This design was run with modified .lib files in place of the original ASAP7 PDK's. Gate delays, capacitances and power were changed (see the excerpt below), so these are not the results of the original ASAP7. The PDK's .lef, .gds and wire RC files are unchanged.

### src/rtl/alu_arbiter.sv
// alu_arbiter: round-robin share of one combinational ALU between two requesters,
// with a registered, backpressurable response channel tagged by requester id.
module alu #(
  parameter int WIDTH = 32
) (
  input  logic [3:0]       op,
  input  logic [WIDTH-1:0] a,
  input  logic [WIDTH-1:0] b,
  output logic [WIDTH-1:0] y,
  output logic             carry,
  output logic             overflow,
  output logic             zero,
  output logic             negative
);
  localparam int SW = $clog2(WIDTH);
  logic             sub, arith;
  logic [WIDTH-1:0] bx, sra;
  logic [WIDTH:0]   sum;
  assign sra = $signed(a) >>> b[SW-1:0];
  always_comb begin
    sub      = op == 4'h1;
    arith    = op == 4'h0 || sub;
    bx       = sub ? ~b : b;
    sum      = {1'b0, a} + {1'b0, bx} + (WIDTH+1)'(sub);
    y        = arith      ? sum[WIDTH-1:0] :
               op == 4'h2 ? a & b :
               op == 4'h3 ? a | b :
               op == 4'h4 ? a ^ b :
               op == 4'h5 ? a << b[SW-1:0] :
               op == 4'h6 ? a >> b[SW-1:0] :
               op == 4'h7 ? sra : '0;
    carry    = arith & sum[WIDTH];
    overflow = arith & (a[WIDTH-1] == bx[WIDTH-1]) & (sum[WIDTH-1] != a[WIDTH-1]);
    zero     = y == '0;
    negative = y[WIDTH-1];
  end
endmodule

module alu_arbiter #(
  parameter int WIDTH = 32
) (
  input  logic             clk,
  input  logic             rst_n,
  input  logic             req0_valid,
  output logic             req0_ready,
  input  logic [3:0]       req0_op,
  input  logic [WIDTH-1:0] req0_a,
  input  logic [WIDTH-1:0] req0_b,
  input  logic             req1_valid,
  output logic             req1_ready,
  input  logic [3:0]       req1_op,
  input  logic [WIDTH-1:0] req1_a,
  input  logic [WIDTH-1:0] req1_b,
  output logic             resp_valid,
  input  logic             resp_ready,
  output logic             resp_id,
  output logic [WIDTH-1:0] resp_y,
  output logic             resp_carry,
  output logic             resp_overflow,
  output logic             resp_zero,
  output logic             resp_negative,
  output logic             resp_err,
  output logic             busy
);
  typedef enum logic [1:0] {IDLE, EXEC, RESP} state_t;
  state_t           state_q, state_d;
  logic             last_q, last_d, id_q, id_d, rv_q, rv_d, rid_q, rid_d;
  logic             c_q, c_d, v_q, v_d, z_q, z_d, n_q, n_d, err_q, err_d;
  logic [3:0]       op_q, op_d;
  logic [WIDTH-1:0] a_q, a_d, b_q, b_d, y_q, y_d, alu_y;
  logic             alu_c, alu_v, alu_z, alu_n, gnt, acc, exec, ill;

  alu #(.WIDTH(WIDTH)) u_alu (
    .op(op_q), .a(a_q), .b(b_q), .y(alu_y),
    .carry(alu_c), .overflow(alu_v), .zero(alu_z), .negative(alu_n)
  );

  // On a tie the requester that did not win last time is granted.
  always_comb begin
    gnt = (req0_valid & req1_valid) ? ~last_q : req1_valid;
    acc = state_q == IDLE && (gnt ? req1_valid : req0_valid);
  end

  always_comb begin
    state_d = state_q == IDLE ? (acc ? EXEC : IDLE) :
              state_q == EXEC ? RESP :
              (resp_ready ? IDLE : RESP);
  end

  always_comb begin
    req0_ready = state_q == IDLE && !gnt;
    req1_ready = state_q == IDLE && gnt;
    busy       = state_q != IDLE;
  end

  always_comb begin
    exec   = state_q == EXEC;
    ill    = op_q[3];
    last_d = acc ? gnt : last_q;
    id_d   = acc ? gnt : id_q;
    op_d   = acc ? (gnt ? req1_op : req0_op) : op_q;
    a_d    = acc ? (gnt ? req1_a : req0_a) : a_q;
    b_d    = acc ? (gnt ? req1_b : req0_b) : b_q;
    rv_d   = exec | (rv_q & ~resp_ready);
    rid_d  = exec ? id_q : rid_q;
    y_d    = exec ? (ill ? '0 : alu_y) : y_q;
    c_d    = exec ? alu_c & ~ill : c_q;
    v_d    = exec ? alu_v & ~ill : v_q;
    z_d    = exec ? alu_z & ~ill : z_q;
    n_d    = exec ? alu_n & ~ill : n_q;
    err_d  = exec ? ill : err_q;
  end

  always_ff @(posedge clk or negedge rst_n) begin
    if (!rst_n) begin
      state_q <= IDLE;
      last_q  <= 1'b1;
      id_q    <= 1'b0;
      op_q    <= '0;
      a_q     <= '0;
      b_q     <= '0;
      rv_q    <= 1'b0;
      rid_q   <= 1'b0;
      y_q     <= '0;
      c_q     <= 1'b0;
      v_q     <= 1'b0;
      z_q     <= 1'b0;
      n_q     <= 1'b0;
      err_q   <= 1'b0;
    end else begin
      state_q <= state_d;
      last_q  <= last_d;
      id_q    <= id_d;
      op_q    <= op_d;
      a_q     <= a_d;
      b_q     <= b_d;
      rv_q    <= rv_d;
      rid_q   <= rid_d;
      y_q     <= y_d;
      c_q     <= c_d;
      v_q     <= v_d;
      z_q     <= z_d;
      n_q     <= n_d;
      err_q   <= err_d;
    end
  end

  assign resp_valid    = rv_q;
  assign resp_id       = rid_q;
  assign resp_y        = y_q;
  assign resp_carry    = c_q;
  assign resp_overflow = v_q;
  assign resp_zero     = z_q;
  assign resp_negative = n_q;
  assign resp_err      = err_q;
endmodule

### config.mk
export PLATFORM = asap7
export DESIGN_NAME = alu_arbiter
export DESIGN_NICKNAME = d
export VERILOG_FILES = /design/src/rtl/alu_arbiter.sv
export SDC_FILE = /design/constraint.sdc
export NUM_CORES = 1
export LEC_CHECK = 0
export BUFFER_PORTS_ARGS = -buffer_cell BUFx4_ASAP7_75t_R
export CORE_ASPECT_RATIO = 0.75
export CORE_MARGIN = 1.2
export CORE_UTILIZATION = 41
export CORNER = TC
export DETAILED_ROUTE_END_ITERATION = 10
export MAX_ROUTING_LAYER = M5
export SYNTH_ARGS = -nofsm -noshare
export SYNTH_HDL_FRONTEND = slang
export SYNTH_SLANG_ARGS = --single-unit
export TC_NLDM_LIB_FILES = /design/modified/asap7sc7p5t_AO_RVT_TT_nldm_211120.lib /design/modified/asap7sc7p5t_INVBUF_RVT_TT_nldm_220122.lib /design/modified/asap7sc7p5t_OA_RVT_TT_nldm_211120.lib /design/modified/asap7sc7p5t_SIMPLE_RVT_TT_nldm_211120.lib /design/modified/asap7sc7p5t_SEQ_RVT_TT_nldm_220123.lib
### constraint.sdc
# times in ps, capacitances in fF
create_clock -name clk -period 1310 [get_ports clk]
set_clock_uncertainty 15 [all_clocks]
set_input_delay 65.5 -clock clk [delete_from_list [all_inputs] [get_ports clk]]
set_output_delay 65.5 -clock clk [all_outputs]
set_load 2 [all_outputs]
### asap7_excerpts/config.mk
# Some lines of asap7/config.mk
# A value set with ?= is a default, which the design's own settings replace.
export DONT_USE_CELLS          = *x1p*_ASAP7* *xp*_ASAP7*
export DONT_USE_CELLS          += SDF* ICG*
export IO_PLACER_H             ?= M4
export IO_PLACER_V             ?= M5
export PLACE_DENSITY ?= 0.60
export MIN_ROUTING_LAYER       ?= M2
export MIN_CLK_ROUTING_LAYER   ?= M4
export MAX_ROUTING_LAYER       ?= M7
### asap7_excerpts/tech.lef
# Some lines of asap7/lef/asap7_tech_1x_201209.lef
LAYER M2
  TYPE ROUTING ;
  DIRECTION HORIZONTAL ;
  WIDTH 0.018 ;
  PITCH 0.045 0.036 ;
END M2
LAYER M3
  TYPE ROUTING ;
  DIRECTION VERTICAL ;
  PITCH 0.036 ;
  WIDTH 0.018 ;
END M3
LAYER M4
  TYPE ROUTING ;
  DIRECTION HORIZONTAL ;
  PITCH 0.048 ;
  WIDTH 0.024 ;
END M4
LAYER M5
  TYPE ROUTING ;
  DIRECTION VERTICAL ;
  PITCH 0.048 ;
  WIDTH 0.024 ;
END M5
LAYER M6
  TYPE ROUTING ;
  DIRECTION HORIZONTAL ;
  PITCH 0.064 ;
  WIDTH 0.032 ;
END M6
LAYER M7
  TYPE ROUTING ;
  DIRECTION VERTICAL ;
  PITCH 0.064 ;
  WIDTH 0.032 ;
  TYPE ROUTING ;
  DIRECTION VERTICAL ;
END M7
# Some lines of asap7/lef/asap7sc7p5t_28_R_1x_220121a.lef
SITE asap7sc7p5t
  CLASS CORE ;
  SIZE 0.054 BY 0.270 ;
END asap7sc7p5t
### asap7_excerpts/setRC.tcl
# Some lines of asap7/setRC.tcl
# Resistance in kohm and capacitance in fF, per um of wire. Final timing uses extracted values instead.
set_layer_rc -layer M2 -resistance 4.62311E-02 -capacitance 1.84542E-01
set_layer_rc -layer M3 -resistance 3.63251E-02 -capacitance 1.53955E-01
set_layer_rc -layer M4 -resistance 2.03083E-02 -capacitance 1.89434E-01
set_layer_rc -layer M5 -resistance 1.93005E-02 -capacitance 1.71593E-01
set_layer_rc -layer M6 -resistance 1.18619E-02 -capacitance 1.76146E-01
set_layer_rc -layer M7 -resistance 1.25311E-02 -capacitance 1.47030E-01
set_wire_rc -signal -resistance 3.23151E-02 -capacitance 1.73323E-01
set_wire_rc -clock -resistance 5.13971E-02 -capacitance 1.44549E-01
### asap7_excerpts/modified/cells.lib
/* Modified .lib (not the original ASAP7 values) */
/* Excerpt of the modified library that the flow read. Cells: for some kinds of gate, the type with
   the most instances after synthesis (run 1). Some cells of the worst setup path after synthesis
   (run 1) are included. Some of that path's arcs have their delay table, with only the index points
   near the path's slews and loads. Of an arc's conditions, only those that set its delay on the
   path are kept. Further tables are examples, with their first few index points only. All files
   have the units and conditions of the first. Other cells, attributes and tables are omitted. */
/* /design/modified/asap7sc7p5t_AO_RVT_TT_nldm_211120.lib (modified) */
library (asap7sc7p5t_AO_RVT_TT_nldm_211120) {
  delay_model : table_lookup;
  capacitive_load_unit (1,ff);
  leakage_power_unit : "1pW";
  time_unit : "1ps";
  voltage_unit : "1V";
  nom_voltage : 0.7;
  lu_table_template (delay_template_7x7_x1) {
    variable_1 : input_net_transition;
    variable_2 : total_output_net_capacitance;
  }
  cell (AO21x1_ASAP7_75t_R) {
    area : 0.08748;
    leakage_power () {
      value : 179.573;
    }
    pin (Y) {
      direction : output;
      function : "(A1 * A2) + (B)";
    }
    pin (A1) {
      direction : input;
      capacitance : 0.478181;
    }
    pin (A2) {
      direction : input;
      capacitance : 0.490217;
    }
    pin (B) {
      direction : input;
      capacitance : 0.490834;
    }
  }
  cell (AO32x1_ASAP7_75t_R) {
    area : 0.11664;
    pin (Y) {
      direction : output;
      function : "(A1 * A2 * A3) + (B1 * B2)";
      timing () {
        related_pin : "A3";
        timing_sense : positive_unate;
        timing_type : combinational;
        when : "(A1 * A2 * B1 * !B2)";
        cell_rise (delay_template_7x7_x1) {
          index_1 ("10, 20, 40");
          index_2 ("0.72, 1.44, 2.88");
          values ( \
            "41.1007, 47.5349, 58.6356", \
            "44.1151, 50.537, 61.6491", \
            "49.2459, 55.7361, 66.9674" \
          );
        }
      }
    }
    pin (A1) {
      direction : input;
      capacitance : 0.432063;
    }
    pin (A2) {
      direction : input;
      capacitance : 0.35851;
    }
    pin (A3) {
      direction : input;
      capacitance : 0.400181;
    }
    pin (B1) {
      direction : input;
      capacitance : 0.381024;
    }
    pin (B2) {
      direction : input;
      capacitance : 0.344974;
    }
  }
}
/* /design/modified/asap7sc7p5t_INVBUF_RVT_TT_nldm_220122.lib (modified) */
library (asap7sc7p5t_INVBUF_RVT_TT_nldm_211120) {
  lu_table_template (delay_template_7x7_x1) {
    variable_1 : input_net_transition;
    variable_2 : total_output_net_capacitance;
  }
  cell (BUFx2_ASAP7_75t_R) {
    area : 0.0729;
    leakage_power () {
      value : 102.319;
    }
    pin (Y) {
      direction : output;
      function : "A";
    }
    pin (A) {
      direction : input;
      capacitance : 0.400709;
    }
  }
  cell (BUFx3_ASAP7_75t_R) {
    area : 0.08748;
    pin (Y) {
      direction : output;
      function : "A";
      timing () {
        related_pin : "A";
        timing_sense : positive_unate;
        timing_type : combinational;
        cell_rise (delay_template_7x7_x1) {
          index_1 ("10, 20, 40");
          index_2 ("1.44, 2.88, 5.76");
          values ( \
            "21.8982, 24.964, 30.3639", \
            "26.1111, 29.1464, 34.5101", \
            "32.8027, 35.9283, 41.3818" \
          );
        }
      }
    }
    pin (A) {
      direction : input;
      capacitance : 0.472193;
    }
  }
  cell (INVx1_ASAP7_75t_R) {
    area : 0.04374;
    leakage_power () {
      value : 74.6918;
    }
    pin (Y) {
      direction : output;
      function : "!A";
      timing () {
        related_pin : "A";
        timing_sense : negative_unate;
        timing_type : combinational;
        cell_rise (delay_template_7x7_x1) {
          index_1 ("5, 10, 20");
          index_2 ("0.72, 1.44");
          values ( \
            "9.67001, 13.7777", \
            "12.1791, 16.2623", \
            "16.2305, 21.376" \
          );
        }
      }
    }
    pin (A) {
      direction : input;
      capacitance : 0.458747;
    }
  }
}
/* /design/modified/asap7sc7p5t_OA_RVT_TT_nldm_211120.lib (modified) */
library (asap7sc7p5t_OA_RVT_TT_nldm_211120) {
  lu_table_template (delay_template_7x7_x1) {
    variable_1 : input_net_transition;
    variable_2 : total_output_net_capacitance;
  }
  power_lut_template (power_template_7x7_x1) {
    variable_1 : input_transition_time;
    variable_2 : total_output_net_capacitance;
  }
  cell (OA211x2_ASAP7_75t_R) {
    area : 0.11664;
    leakage_power () {
      value : 122.003;
    }
    pin (Y) {
      direction : output;
      function : "(A1 * B * C) + (A2 * B * C)";
      timing () {
        related_pin : "A1";
        timing_sense : positive_unate;
        timing_type : combinational;
        cell_fall (delay_template_7x7_x1) {
          index_1 ("10, 20, 40");
          index_2 ("1.44, 2.88, 5.76");
          values ( \
            "36.1941, 40.5192, 47.5098", \
            "38.7709, 43.1189, 50.1347", \
            "44.2353, 48.5268, 55.4862" \
          );
        }
      }
      internal_power () {
        related_pin : "C";
        when : "(!A1 * A2 * B)";
        rise_power (power_template_7x7_x1) {
          index_1 ("5, 10");
          index_2 ("1.44, 2.88");
          values ( \
            "0.145961, 0.150755", \
            "0.144432, 0.149334" \
          );
        }
      }
    }
    pin (A1) {
      direction : input;
      capacitance : 0.483211;
    }
    pin (A2) {
      direction : input;
      capacitance : 0.511739;
    }
    pin (B) {
      direction : input;
      capacitance : 0.389874;
    }
    pin (C) {
      direction : input;
      capacitance : 0.400409;
    }
  }
}
/* /design/modified/asap7sc7p5t_SIMPLE_RVT_TT_nldm_211120.lib (modified) */
library (asap7sc7p5t_SIMPLE_RVT_TT_nldm_211120) {
  lu_table_template (delay_template_7x7_x1) {
    variable_1 : input_net_transition;
    variable_2 : total_output_net_capacitance;
  }
  power_lut_template (power_template_7x7_x1) {
    variable_1 : input_transition_time;
    variable_2 : total_output_net_capacitance;
  }
  cell (AND2x2_ASAP7_75t_R) {
    area : 0.08748;
    leakage_power () {
      value : 151.284;
    }
    pin (Y) {
      direction : output;
      function : "(A * B)";
    }
    pin (A) {
      direction : input;
      capacitance : 0.478493;
    }
    pin (B) {
      direction : input;
      capacitance : 0.521059;
    }
  }
  cell (AND2x4_ASAP7_75t_R) {
    area : 0.1458;
    pin (Y) {
      direction : output;
      function : "(A * B)";
      timing () {
        related_pin : "A";
        timing_sense : positive_unate;
        timing_type : combinational;
        cell_fall (delay_template_7x7_x1) {
          index_1 ("10, 20, 40");
          index_2 ("5.76, 11.52");
          values ( \
            "39.5676, 48.2306", \
            "45.682, 54.2999", \
            "56.66, 65.4344" \
          );
        }
      }
    }
    pin (A) {
      direction : input;
      capacitance : 1.01259;
    }
    pin (B) {
      direction : input;
      capacitance : 0.976553;
    }
  }
  cell (FAx1_ASAP7_75t_R) {
    area : 0.20412;
    pin (CON) {
      direction : output;
      function : "(!A * !B) + (!A * !CI) + (!B * !CI)";
      timing () {
        related_pin : "CI";
        timing_sense : negative_unate;
        timing_type : combinational;
        when : "(A * !B)";
        cell_fall (delay_template_7x7_x1) {
          index_1 ("10, 20, 40");
          index_2 ("0.72, 1.44, 2.88");
          values ( \
            "21.4622, 27.2922, 38.7112", \
            "25.684, 31.5508, 43.0985", \
            "33.2406, 40.3633, 51.9028" \
          );
        }
      }
    }
    pin (SN) {
      direction : output;
      function : "(A * B * !CI) + (A * !B * CI) + (!A * B * CI) + (!A * !B * !CI)";
    }
    pin (A) {
      direction : input;
      capacitance : 1.62599;
    }
    pin (B) {
      direction : input;
      capacitance : 1.77707;
    }
    pin (CI) {
      direction : input;
      capacitance : 1.33007;
    }
  }
  cell (MAJx2_ASAP7_75t_R) {
    area : 0.13122;
    leakage_power () {
      value : 234.003;
    }
    pin (Y) {
      direction : output;
      function : "(A * B) + (A * C) + (B * C)";
    }
    pin (A) {
      direction : input;
      capacitance : 0.53188;
    }
    pin (B) {
      direction : input;
      capacitance : 1.00366;
    }
    pin (C) {
      direction : input;
      capacitance : 0.853519;
    }
  }
  cell (NAND2x1_ASAP7_75t_R) {
    area : 0.08748;
    leakage_power () {
      value : 70.2513;
    }
    pin (Y) {
      direction : output;
      function : "(!A) + (!B)";
      timing () {
        related_pin : "A";
        timing_sense : negative_unate;
        timing_type : combinational;
        cell_rise (delay_template_7x7_x1) {
          index_1 ("5, 10, 20");
          index_2 ("0.72, 1.44, 2.88");
          values ( \
            "10.7922, 13.875, 19.8877", \
            "12.5762, 15.7602, 21.7528", \
            "16.3807, 19.5047, 25.5716" \
          );
        }
      }
      internal_power () {
        related_pin : "B";
        rise_power (power_template_7x7_x1) {
          index_1 ("5, 10");
          index_2 ("0.72, 1.44");
          values ( \
            "0.170628, 0.177415", \
            "0.163915, 0.169233" \
          );
        }
      }
    }
    pin (A) {
      direction : input;
      capacitance : 0.762441;
    }
    pin (B) {
      direction : input;
      capacitance : 0.762555;
    }
  }
  cell (NOR2x1_ASAP7_75t_R) {
    area : 0.08748;
    leakage_power () {
      value : 99.296;
    }
    pin (Y) {
      direction : output;
      function : "(!A * !B)";
      timing () {
        related_pin : "A";
        timing_sense : negative_unate;
        timing_type : combinational;
        cell_rise (delay_template_7x7_x1) {
          index_1 ("5, 10");
          index_2 ("0.72, 1.44");
          values ( \
            "14.1491, 18.4264", \
            "16.4414, 20.7524" \
          );
        }
      }
    }
    pin (A) {
      direction : input;
      capacitance : 0.911238;
    }
    pin (B) {
      direction : input;
      capacitance : 0.925634;
    }
  }
  cell (OR2x2_ASAP7_75t_R) {
    area : 0.08748;
    leakage_power () {
      value : 193.74;
    }
    pin (Y) {
      direction : output;
      function : "(A) + (B)";
      timing () {
        related_pin : "B";
        timing_sense : positive_unate;
        timing_type : combinational;
        cell_rise (delay_template_7x7_x1) {
          index_1 ("10, 20");
          index_2 ("1.44, 2.88, 5.76");
          values ( \
            "25.065, 29.4894, 37.271", \
            "29.3533, 33.6613, 41.4211" \
          );
        }
      }
    }
    pin (A) {
      direction : input;
      capacitance : 0.359769;
    }
    pin (B) {
      direction : input;
      capacitance : 0.369742;
    }
  }
  cell (TIEHIx1_ASAP7_75t_R) {
    area : 0.04374;
    leakage_power () {
      value : 1.0522;
    }
    pin (H) {
      direction : output;
      function : "1";
    }
  }
  cell (XNOR2x2_ASAP7_75t_R) {
    area : 0.16038;
    leakage_power () {
      value : 175.037;
    }
    pin (Y) {
      direction : output;
      function : "(A * B) + (!A * !B)";
      timing () {
        related_pin : "B";
        timing_sense : negative_unate;
        timing_type : combinational;
        when : "!A";
        cell_rise (delay_template_7x7_x1) {
          index_1 ("10, 20, 40, 80, 160");
          index_2 ("1.44, 2.88");
          values ( \
            "35.9823, 39.9515", \
            "39.5939, 43.5932", \
            "45.5795, 49.5752", \
            "53.8524, 57.857", \
            "65.041, 69.0599" \
          );
        }
      }
    }
    pin (A) {
      direction : input;
      capacitance : 0.719765;
    }
    pin (B) {
      direction : input;
      capacitance : 0.695858;
    }
  }
}
/* /design/modified/asap7sc7p5t_SEQ_RVT_TT_nldm_220123.lib (modified) */
library (asap7sc7p5t_SEQ_RVT_TT_nldm_220123) {
  lu_table_template (delay_template_7x7) {
    variable_1 : input_net_transition;
    variable_2 : total_output_net_capacitance;
  }
  power_lut_template (passive_power_template_7x1) {
    variable_1 : input_transition_time;
  }
  cell (DFFASRHQNx1_ASAP7_75t_R) {
    area : 0.37908;
    leakage_power () {
      value : 418.405;
    }
    pin (QN) {
      direction : output;
      function : "IQN";
      timing () {
        related_pin : "CLK";
        timing_sense : non_unate;
        timing_type : rising_edge;
        cell_fall (delay_template_7x7) {
          index_1 ("5, 10");
          index_2 ("0.72, 1.44");
          values ( \
            "88.9377, 98.8261", \
            "91.8473, 101.758" \
          );
        }
      }
    }
    pin (CLK) {
      direction : input;
      capacitance : 0.351803;
      internal_power () {
        when : "(!D * !RESETN * !SETN * !QN)";
        rise_power (passive_power_template_7x1) {
          index_1 ("5, 10, 20");
          values ( \
            "0.291045, 0.287878, 0.282559" \
          );
        }
      }
    }
    pin (D) {
      direction : input;
      capacitance : 0.426876;
    }
    pin (RESETN) {
      direction : input;
      capacitance : 0.56224;
    }
    pin (SETN) {
      direction : input;
      capacitance : 0.820382;
    }
    ff (IQN,IQNN) {
      clear : "!SETN";
      clocked_on : "CLK";
      next_state : "!D";
      preset : "!RESETN";
    }
  }
}
(results with the modified .lib)
# Use of the excerpt's cells after synthesis (run 1)
# synth_cell_usage
cell,count,total_area_um2
BUFx2,209,15.236
OA211x2,197,22.978
INVx1,195,8.529
NAND2x1,183,16.009
AO21x1,150,13.122
DFFASRHQNx1,110,41.699
AND2x2,100,8.748
OR2x2,68,5.949
XNOR2x2,67,10.745
NOR2x1,51,4.461
AO32x1,21,2.449
MAJx2,13,1.706
BUFx3,3,0.262
FAx1,1,0.204
AND2x4,1,0.146
TIEHIx1,1,0.044
types not in the excerpt (37),706,87.917
all cells,2076,240.206

# Slew, load and delay along the worst setup path after synthesis (run 1)
# OpenSTA, ideal clock, no wires.
# synth_launch
path_kind,register to register
launch_clock_arrival_ps,0.0
# synth_path_arcs
cell,arc,edges,input_slew_ps,load_cap_fF,cell_delay_ps
DFFASRHQNx1,CLK->QN,rise->fall,0.0,0.90,88.5
BUFx6f,A->Y,fall->fall,38.9,5.48,37.2
AND2x4,A->Y,fall->fall,15.3,8.05,46.3
AND3x4,C->Y,fall->fall,31.4,4.81,64.5
BUFx6f,A->Y,fall->fall,26.1,8.30,34.6
BUFx12f,A->Y,fall->fall,18.5,6.36,27.3
BUFx2,A->Y,fall->fall,11.6,6.00,37.7
XNOR2x2,B->Y,fall->rise,31.3,1.33,42.7
FAx1,CI->CON,rise->fall,15.3,1.07,26.6
OA211x2,C->Y,fall->fall,44.9,1.03,55.4
OA211x2,A1->Y,fall->fall,15.8,2.01,39.4
AO221x1,B2->Y,fall->fall,19.3,2.69,68.7
XNOR2x2,B->Y,fall->rise,42.8,0.37,43.2
OR2x2,B->Y,rise->rise,11.1,1.09,24.5
AND4x1,B->Y,rise->rise,13.7,0.56,47.5
AND4x1,D->Y,rise->rise,22.9,0.55,51.6
AND3x1,B->Y,rise->rise,22.0,0.46,41.7
AND5x1,C->Y,rise->rise,17.7,0.40,65.2
AO32x1,A3->Y,rise->rise,23.0,0.47,42.7
BUFx3,A->Y,rise->rise,21.4,0.43,24.4
# synth_capture
arrival_time_ps,909.5
required_time_ps,1263.2
slack_ps,353.7

(results with the modified .lib)
==> results of run 1 <==
sequential cells by signal, indices dropped and copies added (netlist names):
name           cells
resp_overflow      1
id_q               1
op_q               4
resp_err           1
resp_id            1
resp_y            31
b_q               32
resp_zero          1
resp_carry         1
resp_negative      1
resp_valid         1
a_q               32
last_q             1
state_q            2
stage by stage:
stage	setup WS [ps]	instance area, sq um	hold WS, ps
floorplan	353.7	245.0	5.165
global placement	329.2	256.5	65.19
detailed placement	321.3	256.5	65.55
CTS	320.6	259.9	5.218
global route	275.9	259.9	6.064
finish	296.8	259.9	9.105
routing by layer:
layer | global-route usage | routed length [microns]
M2 | 0.3275 | 3141
M3 | 0.2287 | 3357
M4 | 0.08283 | 1454
M5 | 0.02216 | 228
M6 | - | 0
M7 | - | 0
layout make-up:
type | instances | area, sq um | area share
Clock buffer | 13 | 2.435 | 0.009367
Clock inverter | 3 | 0.7873 | 0.003029
Inverter | 196 | 8.704 | 0.03348
Multi-Input combinational cell | 1551 | 173.2 | 0.6661
Sequential cell | 110 | 41.70 | 0.1604
Tap cell | 193 | 5.628 | 0.02165
Tie cell | 110 | 4.811 | 0.01851
Timing Repair Buffer | 226 | 22.73 | 0.08744
path summary, 6_finish.rpt:
path / from / depth (start not counted) / end
min in group asynchronous: rst_n / 3 / b_q[2]
max: b_q[0] / 12 / resp_zero
min: resp_ready / 3 / state_q[1]
min reg2reg: resp_overflow / 1 / resp_overflow
max in group asynchronous: rst_n / 3 / last_q
max reg2reg: b_q[0] / 12 / resp_zero
cell usage in the layout (no fill, tap or decap), types with 51 or more instances in the layout:
cell / Yosys / final
AND2x2: 100 / 100
AO21x1: 150 / 149
AOI21x1: 107 / 107
BUFx4: 0 / 182
DFFASRHQNx1: 110 / 110
INVx1: 195 / 189
NAND2x1: 183 / 183
NOR2x1: 51 / 51
OA211x2: 197 / 197
OA21x2: 162 / 162
OR2x2: 68 / 68
OR3x1: 57 / 57
TIEHIx1: 1 / 110
XNOR2x2: 67 / 67
kinds of logic after synthesis:
logic type / count (synthesis)
DFF: 110
other: 1
buffers and inverters: 414
adders and majority gates: 14
and+or+nand+nor: 628
AOI/OAI and AO/OA: 822
xor gates and xnor gates: 87
cell usage after synthesis, types with 18 or more instances:
cell           n  area (sq um)
AO22x1        22         2.887
OA211x2      197         22.98
OR4x1         28         2.858
NAND2x1      183         16.01
OA21x2       162         16.53
OR5x1         21         2.449
BUFx2        209         15.24
XNOR2x2       67         10.75
OAI21x1       29         3.383
AND2x2       100         8.748
AOI211x1      24         4.199
XOR2x2        18         2.887
AO31x2        18         4.199
AO21x1       150         13.12
DFFASRHQNx1  110         41.70
AND3x1        43         3.762
OR2x2         68         5.949
AOI21x1      107         12.48
AO32x1        21         2.449
NOR2x1        51         4.461
OR3x1         57         4.986
INVx1        195         8.529
AND4x1        40         4.082
worst min-delay path: stages:
cell and delay (ps):
BUFx4 24, INVx1 15, OA21x2 28
==> impl_metrics.csv, run 1 <==
group,metric,value,unit
run_status,status,"completed",
logic_synthesis,syn_inst,2076,
critical_path,arrival,1043,ps
timing,finalSetupViolCount,0,
clocking,ctsRootBufferMaster,"BUFx8",
clocking,ctsHtreeMaxLevel,3,
logic_synthesis,synth_xor_area_frac,0.05821,
critical_path,crit_family,"compound AO/OA/AOI/OAI gates",
routing,initialDrtViolationCount,653,
routing,wire_per_inst,3.406,microns
clocking,cts_setup_buffers,0,
timing,period_needed,1013,ps
die,start_util,0.4147,
logic_synthesis,syn_area,240.2,sq um
logic_synthesis,synthSimpleGateAreaFrac,0.2443,
routing,postRouteAntennaNets,0,
critical_path,critPathBufInv,1,
cells_and_area,final_cells,2402,
logic_synthesis,ys_types,53,
routing,avgViaCountPerCell,9.075,
min_path,min_path_type,"input port to flip-flop",
die,io_pins,183,
grt,track_usage,0.1746,
logic_synthesis,synth_comb_area_leader,"compound AO/OA/AOI/OAI gates",
clocking,cts.sinks,110,
clocking,cts.clk_slew.worst_paths,27,ps
logic_synthesis,synth_compound_area_frac,0.4103,
timing,finalHoldViolCount,0,
place,hpwl,6399,microns
place,gp_congestion,0.7876,
cells_and_area,insertedDiodeCount,0,
logic_synthesis,synth_fa_ha_area_frac,0.007951,
timing,relSlewSlack,0.09174,
clocking,cts_hold_buf,3,
die,coreArea,579.3,sq um
die,row_count,77,
routing,dr.pass1.iters,4,
cells_and_area,drive_above_1_share,0.4292,
clocking,clk_path_buf_depth,2,
grt,grt_pass1_vias,18330,
clocking,clk_latency,79,ps
grt,grt_pass1_wl,11540,microns
routing,drc_errors,0,
place,io_buffers,182,
timing,maxClockFrequency,987.0,MHz
timing,drv_slew,0,
cells_and_area,fin_util,0.4487,
grt,overflow,0,
clocking,cts_tree,"done",
die,die-area,709.0,sq um
logic_synthesis,synthArstFlopShare,1.000,
clocking,cts_buffers,9,
cells_and_area,finalNetCount,2346,
critical_path,cp-end-kind,"flip-flop",
cells_and_area,areaGrowthSynthToFinish,8.218,%
logic_synthesis,yosys_warnings,1,
logic_synthesis,ys_seq_area_frac,0.1736,
critical_path,cp-start-kind,"flip-flop",
flow_run,maxCapViolCount,0,
grt,grt_max_degree,72,
place,place_inst,2383,
logic_synthesis,synthFlopType,"DFFASRHQNx1",
logic_synthesis,ys_seq_elements,110,
timing,finalSetupTns,0,ps
critical_path,crit_chain,"BUFx6f -> AND2x2 -> AO222x2 -> AO32x1 -> AO21x1 -> AOI221x1 -> AO21x1 -> OA21x2 -> OA211x2 -> AND4x1 -> AND5x1 -> AO32x1",
routing,routed-via-count,21800,
critical_path,path_max_fanout,67,
critical_path,worst-r2r-setup-slack,297,ps
logic_synthesis,avgSynthCellArea,0.1157,sq um
die,chipHeight,23.36,microns
cells_and_area,fillers,3069,
routing,wl,8181,microns
timing,rsz0062_at_grt,"no",
clocking,cts_resized,0,
timing,finalCritPeriodShare,0.7734,
die,die_w,30.35,microns
critical_path,cpMaxStageDelayCell,"DFFASRHQNx1",
critical_path,worstSetupPathType,"flip-flop to flip-flop",
timing,tightest_slew,290.6,ps
critical_path,max_stage_delay,198,ps
critical_path,crit_required,1340,ps
Power of run 1 is left out: the tool's default activity adds up to more than one toggle a clock period on the data nets, which glitch-free logic cannot reach.
==> run 2, diff against run 1 <==
Settings changed: ABC_AREA set to 1.
Clock period 1310 ps to 1060 ps, I/O delays scaled along.
(results with the modified .lib)
==> run 2 against run 1 <==
  * Design area is 8.3% higher
  * Synthesized cell count is 15% higher
  * Die area is 7.0% higher
  * Global-route usage is 1.3 points lower
  * Synthesized area is 7.7% higher
  * Cell count is 16% higher
  * Clock-buffer cell count is 4 lower
  * Non-clock buffer count is 19 lower
  * Hold slack worse by 7.5 ps
  * Maximum frequency is 7.8% higher
  * Critical path type unchanged
==> impl_metrics.csv, run 2 <==
group,metric,value,unit
clocking,cts.clk_slew.worst_paths,27,ps
place,io_buffers,182,
critical_path,cp-start-kind,"flip-flop",
place,gp_congestion,0.7446,
logic_synthesis,syn_inst,2396,
logic_synthesis,synthFlopType,"DFFASRHQNx1",
timing,hold_ws,1.572,ps
routing,initialDrtViolationCount,512,
die,row_count,80,
clocking,cts_tree,"done",
timing,finalSetupViolCount,0,
logic_synthesis,ys_types,40,
logic_synthesis,synth_top_area_share,0.1816,
critical_path,ff2ff_path_depth,15,
logic_synthesis,ys_top_cells_by_area,"NAND2x1 18%, NAND3x1 17%, DFFASRHQNx1 16%",
cells_and_area,final_cell_mix,"537 x NAND2x1, 388 x INVx1, 268 x NAND3x1, 228 x OAI21x1, 201 x AO21x1",
die,die-area,758.4,sq um
timing,tightest_slew,294.4,ps
grt,overflow,0,
min_path,min_path_type,"input port to flip-flop",
clocking,clk_latency,81,ps
cells_and_area,fillers,3320,
min_path,hp-start,"resp_ready",
routing,postRouteAntennaNets,0,
die,io_pins,183,
die,die_w,31.40,microns
cells_and_area,layout_commonest_cell,"NAND2x1",
die,chipHeight,24.15,microns
logic_synthesis,yosysTopAreaCell,"NAND2x1",
min_path,whs_path_depth,3,
cells_and_area,drive_above_1_share,0.1946,
cells_and_area,areaGrowthSynthToFinish,8.817,%
timing,relSlewSlack,0.07991,
routing,wire_per_inst,2.883,microns
grt,track_usage,0.1620,
timing,drv_slew,0,
clocking,clk_path_buf_depth,2,
timing,period_needed,939.6,ps
critical_path,path_max_fanout,23,
timing,rsz0062_at_grt,"no",
routing,avgViaCountPerCell,7.649,
critical_path,cp-end-kind,"flip-flop",
logic_synthesis,netlist_top_cells_count,"537 x NAND2x1, 394 x INVx1, 268 x NAND3x1",
critical_path,worstSetupPathType,"flip-flop to flip-flop",
cells_and_area,insertedDiodeCount,0,
clocking,cts.sinks,110,
routing,wl,8046,microns
critical_path,reg2reg_to,"resp_zero",
timing,finalCritPeriodShare,0.8865,
grt,grt_max_degree,70,
logic_synthesis,yosys_warnings,1,
clocking,cts_buffers,9,
routing,dr.pass1.iters,6,
logic_synthesis,syn_area,258.6,sq um
grt,grt_pass1_wl,11520,microns
cells_and_area,finalNetCount,2727,
critical_path,worst-r2r-setup-slack,120,ps
clocking,ctsRootBufferMaster,"BUFx8",
timing,finalHoldViolCount,0,
critical_path,critPathLaunch,"op_q[3]",
logic_synthesis,avgSynthCellArea,0.1079,sq um
min_path,hold_end,"state_q[1]",
place,hpwl,6620,microns
timing,finalSetupTns,0,ps
routing,drc_errors,0,
routing,routed-via-count,21350,
logic_synthesis,synthArstFlopShare,1.000,
critical_path,reg2reg_from,"op_q[3]",
critical_path,crit_required,1095,ps
logic_synthesis,ys_seq_elements,110,
logic_synthesis,yosysMostFrequentCell,"NAND2x1",
flow_run,maxCapViolCount,0,
cells_and_area,fin_util,0.4502,
logic_synthesis,ys_seq_area_frac,0.1612,
timing,maxClockFrequency,1064,MHz
run_status,status,"completed",
grt,grt_pass1_vias,18260,
die,coreArea,625.2,sq um
die,start_util,0.4137,
critical_path,arrival,975,ps
clocking,ctsHtreeMaxLevel,3,
==> run 2: area by class of cell <==
class	instances	area, sq um	area share
tie cells	110	4.811	0.01710
repair buffers	207	20.88	0.07419
flip-flops and latches	110	41.70	0.1482
clock inverters	7	1.954	0.006942
clock buffers	9	1.575	0.005595
multi-input cells	1702	183.9	0.6535
well taps	201	5.861	0.02083
inverters	445	20.73	0.07367
==> run 2: logic make-up after synthesis <==
kind of cell               count (synthesis)  synth area share
xor gates and xnor gates                   8          0.004961
DFF                                      110            0.1612
AOI/OAI and AO/OA                        573            0.2308
buffers and inverters                    583            0.1276
other                                      1         0.0001691
adders and majority gates                  2          0.001297
and+or+nand+nor                         1119            0.4740
==> run 2: how the worst max path moves through the flow <==
stage,end,depth (start not counted)
final,resp_zero,15
after floorplan,resp_zero,23
after global routing,resp_zero,15
after global placement,resp_zero,15
after CTS,resp_zero,15
after detailed placement,resp_zero,15
==> run 2: stage by stage <==
step | instance area, sq um | worst slack (ps) | cells
after floorplan | 263.4 | 391.9 | 2505
after global placement | 277.6 | 154.6 | 2771
after detailed placement | 277.6 | 142.9 | 2771
after CTS | 281.4 | 143.5 | 2791
after global routing | 281.4 | 98.22 | 2791
final | 281.4 | 120.4 | 2791
==> run 2: repair_timing <==
action	in CTS	in global routing
setup buffers	0	0
resized for setup	0	0
hold buffers	4	0
endpoints found under the setup margin	0	0
hold endpoints to repair	51	0
==> run 2: routing by layer <==
metal  up-vias  global-route usage  wire length (microns)
M3        1617              0.2179                   3417
M1        7869                   -                      -
M6           0                   -                      0
M7           -                   -                      0
M2       11720              0.3176                   3251
M4         141             0.05982                   1248
M5           0             0.01501                    129
==> run 2: critical path: stages (launching register included) <==
cell and delay [ps]:
DFFASRHQNx1 134, NAND2x2 94, NOR2x1 99, NAND2x1 100, INVx1 156, AO21x1 85, AO21x1 43, INVx1 20
OAI21x1 16, NOR2x1 29, OAI21x1 22, NOR2x1 27, NAND3x1 13, INVx1 16, NAND3x1 14, OAI21x1 15
Power of run 2 is left out for the same reason.
==> run 3, diff against run 2 <==
Settings changed: CTS_BUF_LIST set to BUFx8_ASAP7_75t_R, HOLD_SLACK_MARGIN set to 2.0.
(results with the modified .lib)
==> run 3 against run 2 <==
  * Wire length down 0.15%
  * Die area unchanged
  * Design area about the same
  * Cell count about the same
  * Hold slack better by 2.1 ps
  * Register-to-register slack about the same
  * First-iteration DRC count down 14%
  * Global-route usage about the same
  * Sequential share of layout area about the same
  * Via count down 0.26%
  * Maximum frequency about the same
  * Critical path depth unchanged
  * Critical endpoint unchanged
==> impl_metrics.csv, run 3 (synthesis results as in run 2) <==
group,metric,value,unit
clocking,clk_latency,80,ps
critical_path,reg2reg_to,"resp_zero",
cells_and_area,final_cell_mix,"537 x NAND2x1, 388 x INVx1, 268 x NAND3x1, 228 x OAI21x1, 201 x AO21x1",
timing,relSlewSlack,0.1134,
grt,grt_pass1_wl,11530,microns
cells_and_area,finalNetCount,2728,
cells_and_area,final_cells,2792,
critical_path,cp-start-kind,"flip-flop",
clocking,cts_resized,0,
timing,period_needed,940.3,ps
run_status,status,"completed",
clocking,cts.clk_slew.worst_paths,34,ps
routing,postRouteAntennaNets,0,
routing,drc_errors,0,
cells_and_area,drive_above_1_share,0.1949,
flow_run,maxCapViolCount,0,
timing,hold_ws,3.639,ps
timing,finalCritPeriodShare,0.8871,
critical_path,reg2reg_from,"op_q[3]",
critical_path,arrival,976,ps
die,die-area,758.4,sq um
critical_path,ff2ff_path_depth,15,
timing,finalHoldViolCount,0,
critical_path,path_max_fanout,23,
clocking,clk_path_buf_depth,2,
grt,track_usage,0.1620,
critical_path,worstSetupPathType,"flip-flop to flip-flop",
routing,dr.pass1.iters,6,
routing,wl,8034,microns
clocking,ctsHtreeMaxLevel,3,
critical_path,cp-end-kind,"flip-flop",
clocking,ctsRootBufferMaster,"BUFx8",
routing,wire_per_inst,2.878,microns
place,post-place-ws,142.9,ps
place,io_buffers,182,
min_path,hold_end,"b_q[25]",
place,gp_congestion,0.7446,
critical_path,worst-r2r-setup-slack,120,ps
critical_path,crit_required,1095,ps
clocking,cts.sinks,110,
die,row_count,80,
clocking,cts_setup_buffers,0,
grt,overflow,0,
grt,grt_max_degree,70,
cells_and_area,insertedDiodeCount,0,
routing,initialDrtViolationCount,441,
timing,rsz0062_at_grt,"no",
timing,finalSetupTns,0,ps
place,hpwl,6620,microns
place,place_inst,2771,
die,io_pins,183,
routing,avgViaCountPerCell,7.626,
timing,setup_ws,119.7,ps
clocking,cts_buffers,9,
cells_and_area,areaGrowthSynthToFinish,8.845,%
min_path,min_path_type,"input port to flip-flop",
die,chipHeight,24.15,microns
timing,finalSetupViolCount,0,
clocking,cts_tree,"done",
clocking,cts_hold_buf,5,
min_path,hp-start,"req1_b[25]",
die,start_util,0.4137,
min_path,whs_path_depth,3,
routing,routed-via-count,21290,
cells_and_area,layout_commonest_cell,"NAND2x1",
timing,tightest_slew,283.7,ps
die,coreArea,625.2,sq um
grt,grt_pass1_vias,18270,
die,die_w,31.40,microns
timing,maxClockFrequency,1063,MHz
timing,drv_slew,0,
-- run 3: stage by stage --
step	utilization	cell area (sq um)
after global placement	0.4441	277.6
after CTS	0.4503	281.5
after floorplan	-	263.4
after detailed placement	0.4441	277.6
final	0.4503	281.5
after global routing	0.4503	281.5
-- run 3: critical path, stage by stage (launching register included) --
cell and delay [ps]:
DFFASRHQNx1 133, NAND2x2 95, NOR2x1 98, NAND2x1 100, INVx1 156, AO21x1 85, AO21x1 43, INVx1 20
OAI21x1 16, NOR2x1 29, OAI21x1 22, NOR2x1 27, NAND3x1 13, INVx1 16, NAND3x1 14, OAI21x1 15
-- run 3: area by class of cell --
cell class / count / area [sq um]
inverters: 445 / 20.73
well taps: 201 / 5.861
flip-flops and latches: 110 / 41.70
multi-input cells: 1702 / 183.9
clock buffers: 9 / 1.575
tie cells: 110 / 4.811
fillers: 3320 / 343.7
repair buffers: 208 / 20.95
clock inverters: 7 / 1.954
-- run 3: layer usage --
metal	wire [microns]	share of wire	global-route usage	vias to the layer above
M7	0	0	-	-
M6	0	0	-	0
M5	128	0.016	0.01501	0
M4	1267	0.16	0.05992	124
M3	3406	0.42	0.2179	1646
M2	3231	0.40	0.3175	11650
M1	-	-	-	7872
-- run 3: worst max path at each step --
stage,end,from
floorplan,resp_zero,op_q[3]
global placement,resp_zero,op_q[3]
finish,resp_zero,op_q[3]
global route,resp_zero,op_q[3]
detailed placement,resp_zero,op_q[3]
CTS,resp_zero,op_q[3]
Power of run 3 is left out for the same reason.
